==> config.mk <==
export PLATFORM = asap7
export DESIGN_NAME = ram_arb
export DESIGN_NICKNAME = d
export VERILOG_FILES = /design/src/rtl/ram_arb.sv
export SDC_FILE = /design/constraint.sdc
export NUM_CORES = 1
export LEC_CHECK = 0
export BUFFER_PORTS_ARGS = -buffer_cell BUFx3_ASAP7_75t_R
export CAP_MARGIN = 10
export CELL_PAD_IN_SITES_DETAIL_PLACEMENT = 2
export CELL_PAD_IN_SITES_GLOBAL_PLACEMENT = 2
export CORE_MARGIN = 1.5
export CORE_UTILIZATION = 15
export CORNER = TC
export CTS_BUF_LIST = BUFx8_ASAP7_75t_R
export DETAILED_ROUTE_END_ITERATION = 6
export HOLD_SLACK_MARGIN = 6.0
export PLACE_DENSITY = 0.9
export SYNTH_ARGS = -nofsm -noshare
export SYNTH_HDL_FRONTEND = slang
export SYNTH_SLANG_ARGS = --single-unit
==> constraint.sdc <==
# times in ps, capacitances in fF
create_clock -name clk -period 290 [get_ports clk]
set_input_delay 58 -clock clk [delete_from_list [all_inputs] [get_ports clk]]
set_output_delay 58 -clock clk [all_outputs]
set_load 2 [all_outputs]
==> src/rtl/ram_arb.sv <==
// -----------------------------------------------------------------------------
// ram_arb -- two-port arbiter in front of a single-port synchronous RAM.
//
// Port A (CPU) and port B (DMA/display) share one memory port. Grants are
// combinational, so an access is accepted in the same cycle it is requested.
// Port A normally wins contention. Port B counts the contention cycles it
// loses, and once that count reaches MAX_WAIT it wins the next contention.
// Writes reach the memory in the accept cycle. Read data comes back one cycle
// later, tagged with the x_rvalid of the port that issued the read.
//
// Parameters
//   ADR_W     byte-address width of both ports and of the memory port
//   MAX_WAIT  lost contention cycles before port B gets priority (1..255)
//
// Ports
//   clk, rst_n              clock, asynchronous active-low reset
//   a_req/a_wr/a_be         port A request, write(1)/read(0), byte(1)/word(0)
//   a_adr/a_wdata           port A byte address and write data
//   a_ack                   port A access accepted this cycle
//   a_rvalid/a_rdata        port A read data (a_rdata is zero unless valid)
//   b_*                     the same signals for port B
//   mem_wr/mem_be           memory write strobe, byte access
//   mem_adr/mem_wdata       memory byte address and write data
//   mem_rdata               memory read data, valid one clk after the address
// -----------------------------------------------------------------------------
module ram_arb #(
  parameter int ADR_W    = 18,
  parameter int MAX_WAIT = 4
) (
  input  logic             clk,
  input  logic             rst_n,
  // port A (CPU)
  input  logic             a_req,
  input  logic             a_wr,
  input  logic             a_be,
  input  logic [ADR_W-1:0] a_adr,
  input  logic [31:0]      a_wdata,
  output logic             a_ack,
  output logic             a_rvalid,
  output logic [31:0]      a_rdata,
  // port B (DMA/display)
  input  logic             b_req,
  input  logic             b_wr,
  input  logic             b_be,
  input  logic [ADR_W-1:0] b_adr,
  input  logic [31:0]      b_wdata,
  output logic             b_ack,
  output logic             b_rvalid,
  output logic [31:0]      b_rdata,
  // memory port
  output logic             mem_wr,
  output logic             mem_be,
  output logic [ADR_W-1:0] mem_adr,
  output logic [31:0]      mem_wdata,
  input  logic [31:0]      mem_rdata
);

  typedef enum logic {
    A_PRI = 1'b0,
    B_PRI = 1'b1
  } pri_e;

  localparam logic [7:0] MAX_W8 = 8'(MAX_WAIT);

  pri_e       state_q, state_d;
  logic [7:0] b_wait_q, b_wait_d;
  logic       a_rvalid_q, b_rvalid_q;
  logic       grant_a, grant_b;

  // Grant, wait counter and priority next-state.
  // NOTE: every signal written here gets a default first, so no path leaves
  // it unassigned and no latch is inferred.
  always_comb begin
    grant_a  = 1'b0;
    grant_b  = 1'b0;
    b_wait_d = b_wait_q;
    state_d  = state_q;

    // rst_n gates the grants directly. That keeps acks and mem_wr low for the
    // whole reset and drops them the moment reset asserts, without waiting
    // for a clock edge.
    if (rst_n) begin
      if (a_req && (!b_req || state_q == A_PRI)) begin
        grant_a = 1'b1;
      end else if (b_req) begin
        grant_b = 1'b1;
      end
    end

    // Count only the cycles B asks and loses. Saturate at MAX_WAIT.
    if (grant_b) begin
      b_wait_d = 8'd0;
    end else if (b_req && b_wait_q != MAX_W8) begin
      b_wait_d = b_wait_q + 8'd1;
    end

    // The switch to B_PRI takes effect in the cycle after the count reaches
    // MAX_WAIT. Priority returns to A right after B is served.
    unique case (state_q)
      A_PRI: if (b_wait_d == MAX_W8) state_d = B_PRI;
      B_PRI: if (grant_b)            state_d = A_PRI;
      default:                       state_d = A_PRI;
    endcase
  end

  // NOTE: sequential state uses non-blocking assignments only, so every
  // register samples values from before the edge regardless of block order.
  always_ff @(posedge clk or negedge rst_n) begin
    if (!rst_n) begin
      state_q    <= A_PRI;
      b_wait_q   <= 8'd0;
      a_rvalid_q <= 1'b0;
      b_rvalid_q <= 1'b0;
    end else begin
      state_q    <= state_d;
      b_wait_q   <= b_wait_d;
      a_rvalid_q <= grant_a & ~a_wr;
      b_rvalid_q <= grant_b & ~b_wr;
    end
  end

  assign a_ack     = grant_a;
  assign b_ack     = grant_b;

  // The memory port follows B only when B is granted. Otherwise it follows A,
  // and when A is idle no strobe is raised.
  assign mem_adr   = grant_b ? b_adr   : a_adr;
  assign mem_be    = grant_b ? b_be    : a_be;
  assign mem_wdata = grant_b ? b_wdata : a_wdata;
  assign mem_wr    = (grant_a & a_wr) | (grant_b & b_wr);

  assign a_rvalid  = a_rvalid_q;
  assign b_rvalid  = b_rvalid_q;
  assign a_rdata   = a_rvalid_q ? mem_rdata : 32'h0;
  assign b_rdata   = b_rvalid_q ? mem_rdata : 32'h0;

endmodule

Word-level counts from Yosys, hierarchy flattened

Index checks and enable logic that the tools add are counted.

Add/subtract/negate cells: 1
$mul: 0
Divide/modulo/power cells: 0
Magnitude comparators: 0
Eq/ne operators: 2
Shift operators: 0
Muxes and demuxes: 15
Bitwise operators: 8
Reductions and logical operators: 4

Operators with widths:

| kind                                                  | number |
|---|---|
| 2-to-1 mux 32 bit                                     | 3 |
| 2-to-1 mux 18 bit                                     | 1 |
| 2-to-1 mux 8 bit                                      | 2 |
| adder 8 x 1 -> 8 bit, second input constant           | 1 |
| == test 8 x 3 -> 1 bit, second input constant         | 1 |
| 2-to-1 mux 1 bit                                      | 8 |
| inequality test 8 x 3 -> 1 bit, second input constant | 1 |
| bitwise AND 1 bit                                     | 4 |
| inverter 1 bit                                        | 3 |
| logical AND 1 bit                                     | 2 |
| one-hot mux 1 bit (2 select lines)                    | 1 |
| logical NOT 1 bit                                     | 1 |
| logical OR 1 bit                                      | 1 |
| bitwise OR 1 bit                                      | 1 |

Bits in registers: 11
Bits in latches: 0
Memory bits (writable): 0
ROM bits: 0
Logic and storage cells: 34
Memories kept: 0

Logic depth before layout (Yosys ltp)

Gate-level depths: netlist of the first run.

Depth in word-level cells: 9
Gate-level depth with buffers: 7
Mapped depth without buffers: 5

Worst setup path after synthesis of the first run

Ideal clock, no wire load.

Kind: input to output
From: input b_req
To: output mem_adr[10]
Arrival time: 196.5 ps
Setup slack: 35.5 ps
Stages on the path: 7
Cell sequence: NAND2x1 -> AO21x1 -> BUFx3 -> INVx3 -> BUFx3 -> AND2x2 -> AO21x1

Word-level cells in the longest chain between the ends: 6
Elaborated cells on any way between the ends: 7

RTL lines:

| what                | line | text |
|---|---|---|
| start: declaration  | 42   | `input logic b_req,` |
| logical NOT 1 bit   | 83   | `if (a_req && (!b_req \|\| state_q == A_PRI)) begin` |
| logical OR 1 bit    | 83   |  |
| logical AND 1 bit   | 83   |  |
| 2-to-1 mux 1 bit *  | 83   |  |
| 2-to-1 mux 1 bit *  | 82   | `if (rst_n) begin` |
| 2-to-1 mux 18 bit * | 127  | `assign mem_adr = grant_b ? b_adr : a_adr;` |
| end: declaration    | 53   | `output logic [ADR_W-1:0] mem_adr,` |

Every way passes the cells marked *; elsewhere a longest branch is shown, timed or not.

Worst setup path after layout of the first run

From: register state_q
To: output mem_adr[0]

Word-level cells in the longest chain between the ends: 6

RTL lines:

| what                     | line | text |
|---|---|---|
| start: declaration       | 65   | `pri_e state_q, state_d;` |
| start signal: assignment | 115  | `state_q <= state_d;` |
| inverter 1 bit           | n/a  |  |
| logical OR 1 bit         | 83   |  |
| logical AND 1 bit        | 83   |  |
| 2-to-1 mux 1 bit         | 83   |  |
| 2-to-1 mux 1 bit         | 82   |  |
| 2-to-1 mux 18 bit        | 127  |  |

No other way between the ends.

==> results.txt, run 1 <==
* Outcome: finished with violations
- Violations in the final reports: setup timing
- Counting tap cells, the placed design contains a total of 598 instances.
* Core ar.: 163.1 µm²
* Reg-to-reg slack, setup: 32 ps
- After detailed routing, the total wire length is 1482 µm.
- After floorplanning, the core was divided into 47 placement rows.
- Layout Nets: 653
- Setup repair after global routing could not meet its margin everywhere.
- For the worst setup path, the data arrival time is 251 ps.
- Final worst clock skew: 1.089 ps
* Biggest area contributors in the synthesized netlist: AND2x2_ASAP7_75t_R 42%, AO21x1_ASAP7_75t_R 19%, DFFASRHQNx1_ASAP7_75t_R 17%
* H-tree depth reported by CTS: 1
* Fraction of final layout cells with drive strength greater than 1: 0.7910
- Worst reg2reg path depth: 5
- Post-Route Hold Slack: 25.97 ps
- Of the total power, combinational logic draws 0.682.
* Cell Area, Placed: 50.11 µm²
- Critical path capture point type: output pin
* Origin of the critical flop-to-flop path: b_wait_q[4]
- Ranked by instance count, the synthesized netlist is headed by 118 x AND2x2_ASAP7_75t_R, 53 x AO21x1_ASAP7_75t_R, 13 x BUFx2_ASAP7_75t_R, 11 x DFFASRHQNx1_ASAP7_75t_R, 7 x INVx1_ASAP7_75t_R.
- Floorplan die area: 251.7 µm²
- Once routing completed, OpenROAD measured the worst setup slack at -19.01 ps.
- Clock slew at reported path FFs: 11 ps
- End of the worst register-to-register path: state_q
- Number of I/O pins: 260
- Synth Register Bits: 11
* Final estimated routing congestion in global placement: 0.5830
* Total global-route track usage: 0.06748
- Measured on the finished design, the core utilization comes to 0.3175.
* Number of instances in the synthesized netlist: 246
* Non-Filler Instances: 606
- Global-route wire length before repair: 2118 µm
- Sinks on Clock Net: 11
- Count of warnings emitted by yosys: 1
* Vias in the first global route: 3576
* Proportion of synthesized flip-flops having asynchronous set or reset: 1.000
- Dividing total power by cell area gives a power density of 6742 mW/mm².
- The min-delay analysis places its worst path in the category in -> reg.
* Number of distinct standard cells referenced by the synthesized netlist: 29
* Post-synthesis to final-layout area growth: 108.5%
- MaxCap Viol Count: 0
- Detailed placement finished with a half-perimeter wire length of 1318 µm.
- Clk root buf: BUFx8_ASAP7_75t_R
* Final Cell Area: 51.77 µm²
- For this block, wires on M2 add up to 451 µm.
- VDD IR-drop max: 1618 µV
* Leakage power: 61.06 nW
- The routed design uses 554 µm of M3 wire.
- Element type at the critical path start: flop
- Clock Power Share: 0.149
* Detailed Routing Iterations Pass 1: 2
- Total Neg Setup Slack: -835.6 ps
- After global routing the overflow that remains totals 0.
* Worst path slowest cell: DFFASRHQNx1_ASAP7_75t_R
- Mean post-synth cell area: 0.1009 µm²
- Shortest period the worst path allows: 309.0 ps
- Walking the worst path, the cells encountered are AO21x2, INVx4, BUFx12f, AND2x4, AO21x1, BUFx3.
- TritonCTS clock tree: built
- Starting Density: 0.1522
* Register area share after synthesis: 0.1679
- Net switching power: 0.1234 mW
* Pins over their slew limit: 0
- Antenna Diode Count: 0
- Detail-routed via count per cell: 5.441
* Hold Startpoint: b_wr
* Portion of total power attributed to sequential cells: 0.169
- The share of synthesized area in the top cell type comes to 0.4157.
- The die is 15.87 µm tall.
* Worst path max stage delay: 63 ps
- The later pin in the worst-skew pair is clocked with a latency of 43 ps.
* Cell type with the highest aggregate area in the netlist: AND2x2_ASAP7_75t_R
- Among all flip-flop cells after synthesis, the most frequent one is DFFASRHQNx1_ASAP7_75t_R.
* Routed length on M4: 389 µm
- For hold timing, the worst endpoint is b_rvalid.
- In the finished design, the share of the clock period the worst path needs comes to 1.066.
* Worst Hold Depth: 2
- Number of DRC markers after the initial detailed-route iteration: 56
- Maximum operating frequency: 3.236 GHz
* Number of buffers created by CTS: 3
- Proportion of total power due to net switching: 0.3534
- The worst pin sits at a relative slew slack of 0.7481.
- For the pin with the worst max-slew slack, the measured transition is 80.60 ps.
* Wirelength per Cell: 2.446 µm
- Critical path class: reg -> out
- Clock buffer depth: 2
* CP max FO: 13
- Port buffer count: 259
* Data required time at the worst endpoint: 232 ps
* Horizontal extent of the die: 15.87 µm
- Setup violations remaining at the end of the flow were counted as 52.
- Post-route antenna net violation count: 0
- Internal power component: 0.2257 mW
- The most common cell in the synthesized netlist is AND2x2_ASAP7_75t_R.
* Endpoints failing hold: 0
* Maximum number of pins on one net before global-route repair: 62
- The cell area that synthesis handed to floorplanning was 24.83 µm².
- In the routed design, unresolved DRC markers number 0.
- The routed layout has 3297 vias.
[routing by layer]
metal | GRT usage | share of wire | vias up
M7 | 0 | 0 | -
M6 | 0 | 0 | 0
M5 | 0.02501 | 0.059 | 0
M4 | 0.08615 | 0.26 | 82
M3 | 0.1173 | 0.37 | 332
M2 | 0.1089 | 0.30 | 1567
M1 | - | - | 1316
[what timing repair did]
action,4_1_cts,5_1_grt
gates resized for setup,3,11
pin swaps,2,4
gates cloned,0,2
hold buffers,0,0
endpoints found under the setup margin,51,52
setup buffers,1,1
[power by group through the flow]
stage                     clock network, mW  registers [mW]  logic (mW)
after floorplan                           0          0.0580       0.122
after global placement                    0          0.0594       0.227
after detailed placement                  0          0.0600       0.231
after CTS                            0.0530          0.0597       0.235
after global routing                 0.0551          0.0604       0.249
final                                0.0521          0.0591       0.238
[kinds of logic after synthesis]
| group | count (synthesis) | share of synthesized area |
|---|---|---|
| AO/OA/AOI/OAI | 61 | 0.2261 |
| XOR/XNOR | 2 | 0.01292 |
| buffers and inverters | 28 | 0.07810 |
| flip-flops | 11 | 0.1679 |
| other | 1 | 0.001762 |
| AND/OR/NAND/NOR | 143 | 0.5132 |
[critical path, delay by kind of cell (launching register included)]
family	cells	cell delay [ps]
compound gates	2	58
buf+inv	3	61
simple gates	1	21
flops	1	63
[how the worst max path moves through the flow]
stage,from,end,slack [ps],cells past startpoint
2_1_floorplan,b_req,mem_adr[10],35,7
3_3_place_gp,b_req,mem_wdata[8],7,8
3_5_place_dp,b_req,mem_adr[0],5,8
4_1_cts,state_q,mem_adr[0],-25,6
5_1_grt,state_q,mem_be,-28,6
6_report,state_q,mem_adr[0],-19,6
[layout by cell type, fill, tap and decap left out, types with 3 or more instances in the layout]
| master | count |
|---|---|
| AND2x2_ASAP7_75t_R | 112 |
| AND2x4_ASAP7_75t_R | 6 |
| AND3x1_ASAP7_75t_R | 5 |
| AO21x1_ASAP7_75t_R | 52 |
| BUFx3_ASAP7_75t_R | 265 |
| BUFx8_ASAP7_75t_R | 3 |
| DFFASRHQNx1_ASAP7_75t_R | 11 |
| INVx1_ASAP7_75t_R | 8 |
| NAND2x1_ASAP7_75t_R | 5 |
| NOR2x1_ASAP7_75t_R | 3 |
| OA211x2_ASAP7_75t_R | 3 |
| OR3x1_ASAP7_75t_R | 5 |
| TIEHIx1_ASAP7_75t_R | 11 |
[area by class of cell]
class,instances,area [µm²]
Fill cell,1006,111.3
Timing Repair Buffer,271,24.32
Multi-Input combinational cell,206,19.04
Sequential cell,11,4.170
Tap cell,94,2.741
Clock buffer,3,0.5249
Tie cell,11,0.4811
Inverter,9,0.4520
Clock inverter,1,0.04374
[metrics by stage]
stage	worst slack [ps]	power, mW
CTS	-24.62	0.3472
detailed placement	5.423	0.2913
global route	-27.54	0.3649
finish	-19.01	0.3491
global placement	7.459	0.2868
floorplan	35.47	0.1804
[state kept, by name, summed over array words and instances, names as in the netlist]
name and flops:
b_wait_q 8, a_rvalid 1, b_rvalid 1, state_q 1
No activity file was read; power rests on OpenSTA's default activity.
==> run 2, diff against run 1 <==
--- a/config.mk
+++ b/config.mk
@@ -5,17 +5,20 @@
 export SDC_FILE = /design/constraint.sdc
 export NUM_CORES = 1
 export LEC_CHECK = 0
+export ABC_AREA = 1
+export ABC_CLOCK_PERIOD_IN_PS = 290
 export BUFFER_PORTS_ARGS = -buffer_cell BUFx3_ASAP7_75t_R
 export CAP_MARGIN = 10
 export CELL_PAD_IN_SITES_DETAIL_PLACEMENT = 2
 export CELL_PAD_IN_SITES_GLOBAL_PLACEMENT = 2
 export CORE_MARGIN = 1.5
-export CORE_UTILIZATION = 15
+export CORE_UTILIZATION = 17
 export CORNER = TC
 export CTS_BUF_LIST = BUFx8_ASAP7_75t_R
 export DETAILED_ROUTE_END_ITERATION = 6
+export GPL_TIMING_DRIVEN = 0
 export HOLD_SLACK_MARGIN = 6.0
-export PLACE_DENSITY = 0.9
+export PLACE_DENSITY = 0.92
 export SYNTH_ARGS = -nofsm -noshare
 export SYNTH_HDL_FRONTEND = slang
 export SYNTH_SLANG_ARGS = --single-unit
==> results.txt, run 2 <==
- In the synthesized netlist the dominant register cell turns out to be DFFASRHQNx1_ASAP7_75t_R.
* Critical path capture point type: output pin
- Sinks on Clock Net: 11
* Final worst clock skew: 2.184 ps
- Synthesis instantiated 21 different standard cells from the library.
* Post-synthesis to final-layout area growth: 99.70%
- Most common library cell in the layout ignoring fill and taps: BUFx3_ASAP7_75t_R
- For this run, the total global-route usage over all layers was measured as 0.07334.
* Worst path slowest cell: DFFASRHQNx1_ASAP7_75t_R
* Mean post-synth cell area: 0.09294 µm²
* HPWL reported at the end of detailed placement: 1520 µm
- The register with the most flip-flops in the layout has 8 of them.
* Actual slew at the worst max-slew pin: 63.62 ps
- On the critical path the largest part of the delay comes from buffers and inverters.
- The max-slew violation total from the final report is 0.
* H-tree depth reported by CTS: 1
* Data arrival at the endpoint of the critical path: 265 ps
- Proportion of synthesized flip-flops having asynchronous set or reset: 1.000
* Bufs and invs on worst path: 3
- Maximum operating frequency: 3.099 GHz
- Final estimated routing congestion in global placement: 0.5589
- Entering global routing, the biggest net connects 16 pins.
* Detailed Routing Iterations Pass 1: 4
* Cell type with the highest aggregate area in the netlist: NOR2x1_ASAP7_75t_R
- Internal power component: 0.2341 mW
- Starting Density: 0.1738
- Cell area after synthesis: 29.55 µm²
* Number of vias after detailed routing: 3826
- Proportion of total power due to net switching: 0.4252
- The first global-routing pass estimated 2413 µm of wire.
- The net count of the finished layout is 747.
- The final reports fail on setup timing.
- In this run the worst hold path is classified as in -> async.
- The signal on the critical path passes through OA21x2, NOR2x2, BUFx6f, BUFx12f, AND2x2, AO21x1, BUFx3.
- Post-route antenna net violation count: 0
* Floorplan die height: 16.19 µm
- Number of I/O pins: 260
- Fill cell instance count of the final layout: 1134
- End of the worst register-to-register path: state_q
- The setup check on the worst reg-to-reg path leaves a slack of 17 ps.
- VDD IR-drop max: 1939 µV
* Synth top area share: 0.2368
- Global routing finished with a remaining overflow of 0.
* Final clock period utilization by the worst path: 1.113
- The share of total power dissipated in the clock network is 0.135.
- Number of DRC markers after the initial detailed-route iteration: 55
- RSZ-0062 raised after global routing: true
* DRC violation count after routing: 0
- Top cells by instance count after synthesis: 80 x NOR2x1_ASAP7_75t_R, 53 x AND2x2_ASAP7_75t_R, 52 x AO21x1_ASAP7_75t_R, 49 x INVx1_ASAP7_75t_R, 21 x NAND2x1_ASAP7_75t_R
* Shortest period the worst path allows: 322.7 ps
* CP max FO: 10
* Portion of total power attributed to sequential cells: 0.156
- In this run the static leakage power is 63.89 nW.
* Outcome: finished with violations
- The die is 16.19 µm wide.
- Multi-input logic area: 22.19 µm²
- For this run, the slowest stage of the critical path takes 59 ps.
* Clock slew at reported path FFs: 13 ps
- Core ar.: 170.1 µm²
* Detail-routed via count per cell: 5.450
- After technology mapping, the gate count stands at 318.
- Most used cells in the layout excluding fill and tap cells: 273 x BUFx3_ASAP7_75t_R, 80 x NOR2x1_ASAP7_75t_R, 52 x AO21x1_ASAP7_75t_R
- For this design the total switching power over the nets is 0.1732 mW.
- Number of buffers created by CTS: 3
* Post-route setup slack: -32.69 ps
- Data required time at the worst endpoint: 232 ps
- 0 antenna diodes ended up in the layout.
- Overall power consumption after layout is estimated at 0.4074 mW.
* Wirelength per Cell: 2.380 µm
- Endpoints failing hold: 0
- The floorplan step defined a die boundary enclosing 262.0 µm².
- Clk root buf: BUFx8_ASAP7_75t_R
- Power spread over the standard cell area amounts to 6902 mW/mm².
- Of the total power, combinational logic draws 0.709.
- For the worst flop-to-flop path, the logic depth is 10.
- Biggest area contributors in the synthesized netlist: NOR2x1_ASAP7_75t_R 24%, AND2x2_ASAP7_75t_R 16%, AO21x1_ASAP7_75t_R 15%
* Post-detailed-routing wire length: 1671 µm
- The via count of the first global-routing pass came to 4114.
* Clock buffer depth: 2
* Synth Register Bits: 11
- Clock Latency Late Sink: 44 ps
* Count of warnings emitted by yosys: 1
- Top reg by flops: b_wait_q
- Register cell area after layout: 4.170 µm²
- STA classifies the critical path startpoint as a flop.
- For this run, the register share of the synthesized area comes to 0.1411.
* Library cell with the highest instance count after synthesis: NOR2x1_ASAP7_75t_R
- Setup violations remaining at the end of the flow were counted as 52.
- Input and output buffers added on the ports amount to 259.
- The floorplan has 48 rows.
- The worst pin sits at a relative slew slack of 0.8012.
- Of the cells placed in the final design, the portion with a size suffix greater than 1 is 0.5908.
* Critical path class: reg -> out
* MaxCap Viol Count: 0
- The startpoint identified for the worst register-to-register timing path is state_q.
- TritonCTS built the clock tree.
- Worst setup slack after placement: -53.95 ps
==> run 2: changes by cell type after synthesis, sizes merged, moves of 2 or more <==
cell   delta
OA211     -3
OR3       -6
AND2     -65
NAND3     +2
AOI21     +9
INV      +43
AND3      -2
NOR2     +79
NAND2    +16
OAI21     +6
==> run 2: how the worst max path moves through the flow <==
stage / cells after the start / start / to
final: 7 / state_q / mem_wdata[11]
after global routing: 7 / state_q / mem_wdata[6]
after CTS: 7 / state_q / mem_wdata[11]
after detailed placement: 9 / b_req / mem_wdata[11]
after global placement: 9 / b_req / mem_wdata[11]
after floorplan: 6 / state_q / mem_wdata[10]
==> run 2: power by group through the flow <==
stage | Clock, mW | Combinational (mW) | Sequential (mW)
2_1_floorplan | 0 | 0.157 | 0.0633
3_3_place_gp | 0 | 0.262 | 0.0646
3_5_place_dp | 0 | 0.267 | 0.0654
4_1_cts | 0.0549 | 0.279 | 0.0634
5_1_grt | 0.0566 | 0.303 | 0.0645
6_report | 0.0550 | 0.289 | 0.0634
==> run 2: cells by family (layout without fill, tap and decap cells) <==
| logic type | after synthesis | in the layout | synth area share |
|---|---|---|---|
| and+or+nand+nor | 164 | 164 | 0.4993 |
| other | 1 | 11 | 0.001480 |
| AOI/OAI and AO/OA | 70 | 70 | 0.2245 |
| buffers and inverters | 71 | 349 | 0.1283 |
| xor gates and xnor gates | 1 | 1 | 0.005427 |
| DFF | 11 | 11 | 0.1411 |
==> run 2: final cells by class <==
cell class / instances / area share
clock inverters: 1 / 0.0009881
inverters: 52 / 0.04002
tie cells: 11 / 0.008152
well taps: 96 / 0.04743
multi-input cells: 235 / 0.3760
plain buffers: 19 / 0.03607
flip-flops and latches: 11 / 0.07065
clock buffers: 3 / 0.008893
repair buffers: 274 / 0.4118
==> run 2: layer usage <==
metal  routed length [µm]  GRT usage  vias to the layer above
M7                      0          0                        -
M6                      0          0                        0
M5                    127    0.02632                        0
M4                    331    0.07396                       90
M3                    686     0.1366                      347
M2                    526     0.1258                     1864
M1                      -          -                     1525
==> run 2: metrics by stage <==
step                utilization  std cells  TNS, ps  area [µm²]  hold WS [ps]
CTS                      0.3361        692    -1573       57.15         13.22
global placement         0.3260        683    -2223       55.45         59.86
global route             0.3471        702    -2014       59.02         12.56
floorplan                     -        328        0       29.99         36.84
finish                   0.3471        702    -1495       59.02         11.80
detailed placement       0.3260        683    -2310       55.45         60.40
==> run 2: repair_timing <==
action / 4_1_cts / 5_1_grt
hold buffers: 0 / 0
gates cloned: 0 / 1
setup buffers: 5 / 9
endpoints found under the setup margin: 53 / 53
pin swaps: 1 / 3
gates resized for setup: 20 / 16
==> run 3, diff against run 2 <==
--- a/config.mk
+++ b/config.mk
@@ -18,7 +18,7 @@
 export DETAILED_ROUTE_END_ITERATION = 6
 export GPL_TIMING_DRIVEN = 0
 export HOLD_SLACK_MARGIN = 6.0
-export PLACE_DENSITY = 0.92
+export PLACE_DENSITY = 0.93
 export SYNTH_ARGS = -nofsm -noshare
 export SYNTH_HDL_FRONTEND = slang
 export SYNTH_SLANG_ARGS = --single-unit
==> results.txt, run 3 (synthesis results as in run 2) <==
- Count of hold buffers inserted by post-cts repair: 0
- The register with the most flip-flops in the final layout is b_wait_q.
- MaxCap Viol Count: 0
- Floorplan die height: 16.19 µm
- For this block, the via count after detailed routing is 3842.
* Most common library cell in the layout ignoring fill and taps: BUFx3_ASAP7_75t_R
- At the end of the flow the core is filled with cells to 0.3472.
* Critical path class: reg -> out
- Number of buffers created by CTS: 3
* Power Dens Cells: 6980 mW/mm²
* Clock Latency Late Sink: 43 ps
- Entering global routing, the biggest net connects 16 pins.
- For this design the static power due to leakage is 63.69 nW.
* Vias in the first global route: 4185
- VDD IR-drop max: 1519 µV
* Fraction of final layout cells with drive strength greater than 1: 0.5918
* H-tree depth reported by CTS: 1
* TritonCTS clock tree: built
- Wirelength per Cell: 2.365 µm
- The die covers 262.0 µm².
- Cell Area, Placed: 55.45 µm²
* CP max FO: 5
- For this design the top-level I/O count stands at 260.
* Shortest period the worst path allows: 331.4 ps
- The run finished, with violations left.
* Number of DRC markers after the initial detailed-route iteration: 45
- Pins over their slew limit: 0
- The register with the most flip-flops in the layout has 8 of them.
- Final Cell Area: 59.05 µm²
* Final estimated routing congestion in global placement: 0.5660
* Non-Filler Instances: 706
- Global-route wire length before repair: 2392 µm
- Rel. slew slack: 0.8052
* Total global-route track usage: 0.07245
- Leftover overflow at the end of global routing: 0
* Final worst clock skew: 1.029 ps
- Based on the critical path, the design can be clocked at up to 3.017 GHz.
- Violations in the final reports: setup timing
* Fill cell instance count of the final layout: 1133
- Prior to clock tree synthesis, the placed netlist has a worst setup slack of -53.62 ps.
- In the final layout, the multi-input gates occupy 21.90 µm².
- Core ar.: 170.1 µm²
- Data arrival at the endpoint of the critical path: 273 ps
- After routing, the total negative slack on setup checks comes to -1830 ps.
* DRC violation count after routing: 0
- For this run, the detailed router's first-pass iteration total came to 4.
* Cell Rows: 48
- The most critical setup path has its startpoint at state_q.
- Antenna Diode Count: 0
* Post-route antenna net violation count: 0
- Data required time at the worst endpoint: 232 ps
- Starting Density: 0.1738
- The wire-length estimate of the detail-placed layout is 1476 µm.
- Post-synthesis to final-layout area growth: 99.80%
- Post-detailed-routing wire length: 1670 µm
- Number of setup violations in the final report: 53
* Clock slew at reported path FFs: 12 ps
- Sinks on Clock Net: 11
* Endpoints failing hold: 0
- At the pin with the least slew margin, the transition time is 62.34 ps.
* Detail-routed via count per cell: 5.442
- Post-route setup slack: -41.45 ps
- Final clock period utilization by the worst path: 1.143
- At the end of the flow, the number of nets in the layout was 751.
- In this run the critical register-to-register path is launched from b_wait_q[0].
- RSZ-0062 raised after global routing: true
- Clk root buf: BUFx8_ASAP7_75t_R
- Across the whole layout, storage elements account for 4.170 µm².
- STA classifies the critical path endpoint as an output pin.
* Horizontal extent of the die: 16.19 µm
- Leaving out fill and tap cells, the most frequent cells in the layout are 275 x BUFx3_ASAP7_75t_R, 80 x NOR2x1_ASAP7_75t_R, 52 x AO21x1_ASAP7_75t_R.
- The tightest min-delay check is of the in -> async type.
* Port buffer count: 259
* Clock buffer depth: 2
- Element type at the critical path start: flop
- Placed Cells incl. Taps: 683
-- run 3: cell count changes in the layout (fill, tap and decap cells not counted) --
cell / previous run / this run
AND2x2_ASAP7_75t_R: 42 / 47
AND2x4_ASAP7_75t_R: 11 / 6
INVx1_ASAP7_75t_R: 49 / 50
BUFx12f_ASAP7_75t_R: 4 / 2
BUFx6f_ASAP7_75t_R: 4 / 10
INVx2_ASAP7_75t_R: 2 / 1
BUFx4f_ASAP7_75t_R: 1 / 0
BUFx3_ASAP7_75t_R: 273 / 275
BUFx2_ASAP7_75t_R: 11 / 10
-- run 3: layer usage --
metal / track usage / share of wire / routed length, µm
M7: 0 / 0 / 0
M6: 0 / 0 / 0
M5: 0.03879 / 0.10 / 168
M4: 0.06324 / 0.17 / 281
M3: 0.1314 / 0.41 / 681
M2: 0.1261 / 0.32 / 539
-- run 3: where the power goes --
group / total [mW] / internal (mW) / leakage (nW) / switching [mW]
logic: 0.295 / 0.155 / 61.3 / 0.141
clock network: 0.0526 / 0.0356 / 0.742 / 0.0171
registers: 0.0642 / 0.0480 / 1.68 / 0.0161
-- run 3: cell type report --
type                       instances  share of cell area
tap                               96             0.04741
multi-input combinational        235              0.3709
clock buffer                       3            0.008889
buffer                            19             0.03679
tie                               11            0.008148
timing repair buffer             278              0.4165
inverter                          52             0.04000
clock inverter                     1           0.0007407
sequential                        11             0.07062
-- run 3: worst paths after layout --
kind | slack (ps) | cells past startpoint | to
max | -41 | 7 | mem_adr[6]
min | 15 | 1 | b_wait_q[0]
max reg2reg | 21 | 8 | state_q
min reg2reg | 91 | 3 | b_wait_q[4]
max in group asynchronous | 263 | 1 | b_wait_q[6]
min in group clk | 27 | 2 | b_rvalid
-- run 3: worst max-delay path: stages, from the launching register on --
cell,delay (ps)
DFFASRHQNx1_ASAP7_75t_R,63
OA21x2_ASAP7_75t_R,32
NOR2x2_ASAP7_75t_R,20
BUFx3_ASAP7_75t_R,26
BUFx2_ASAP7_75t_R,24
AND2x2_ASAP7_75t_R,22
AO21x1_ASAP7_75t_R,22
BUFx3_ASAP7_75t_R,20
-- run 3: stage by stage --
stage | hold slack (ps) | power, mW
global placement | 59.80 | 0.3261
detailed placement | 59.98 | 0.3319
finish | 14.71 | 0.4122
floorplan | 36.84 | 0.2199
CTS | 14.57 | 0.3929
global route | 14.74 | 0.4295
-- run 3: repair_timing --
action	4_1_cts	5_1_grt
hold endpoints to repair	0	0
setup buffers	4	13
resized for setup	16	22
endpoints found under the setup margin	53	54
gates cloned	0	2
pin swaps	1	3
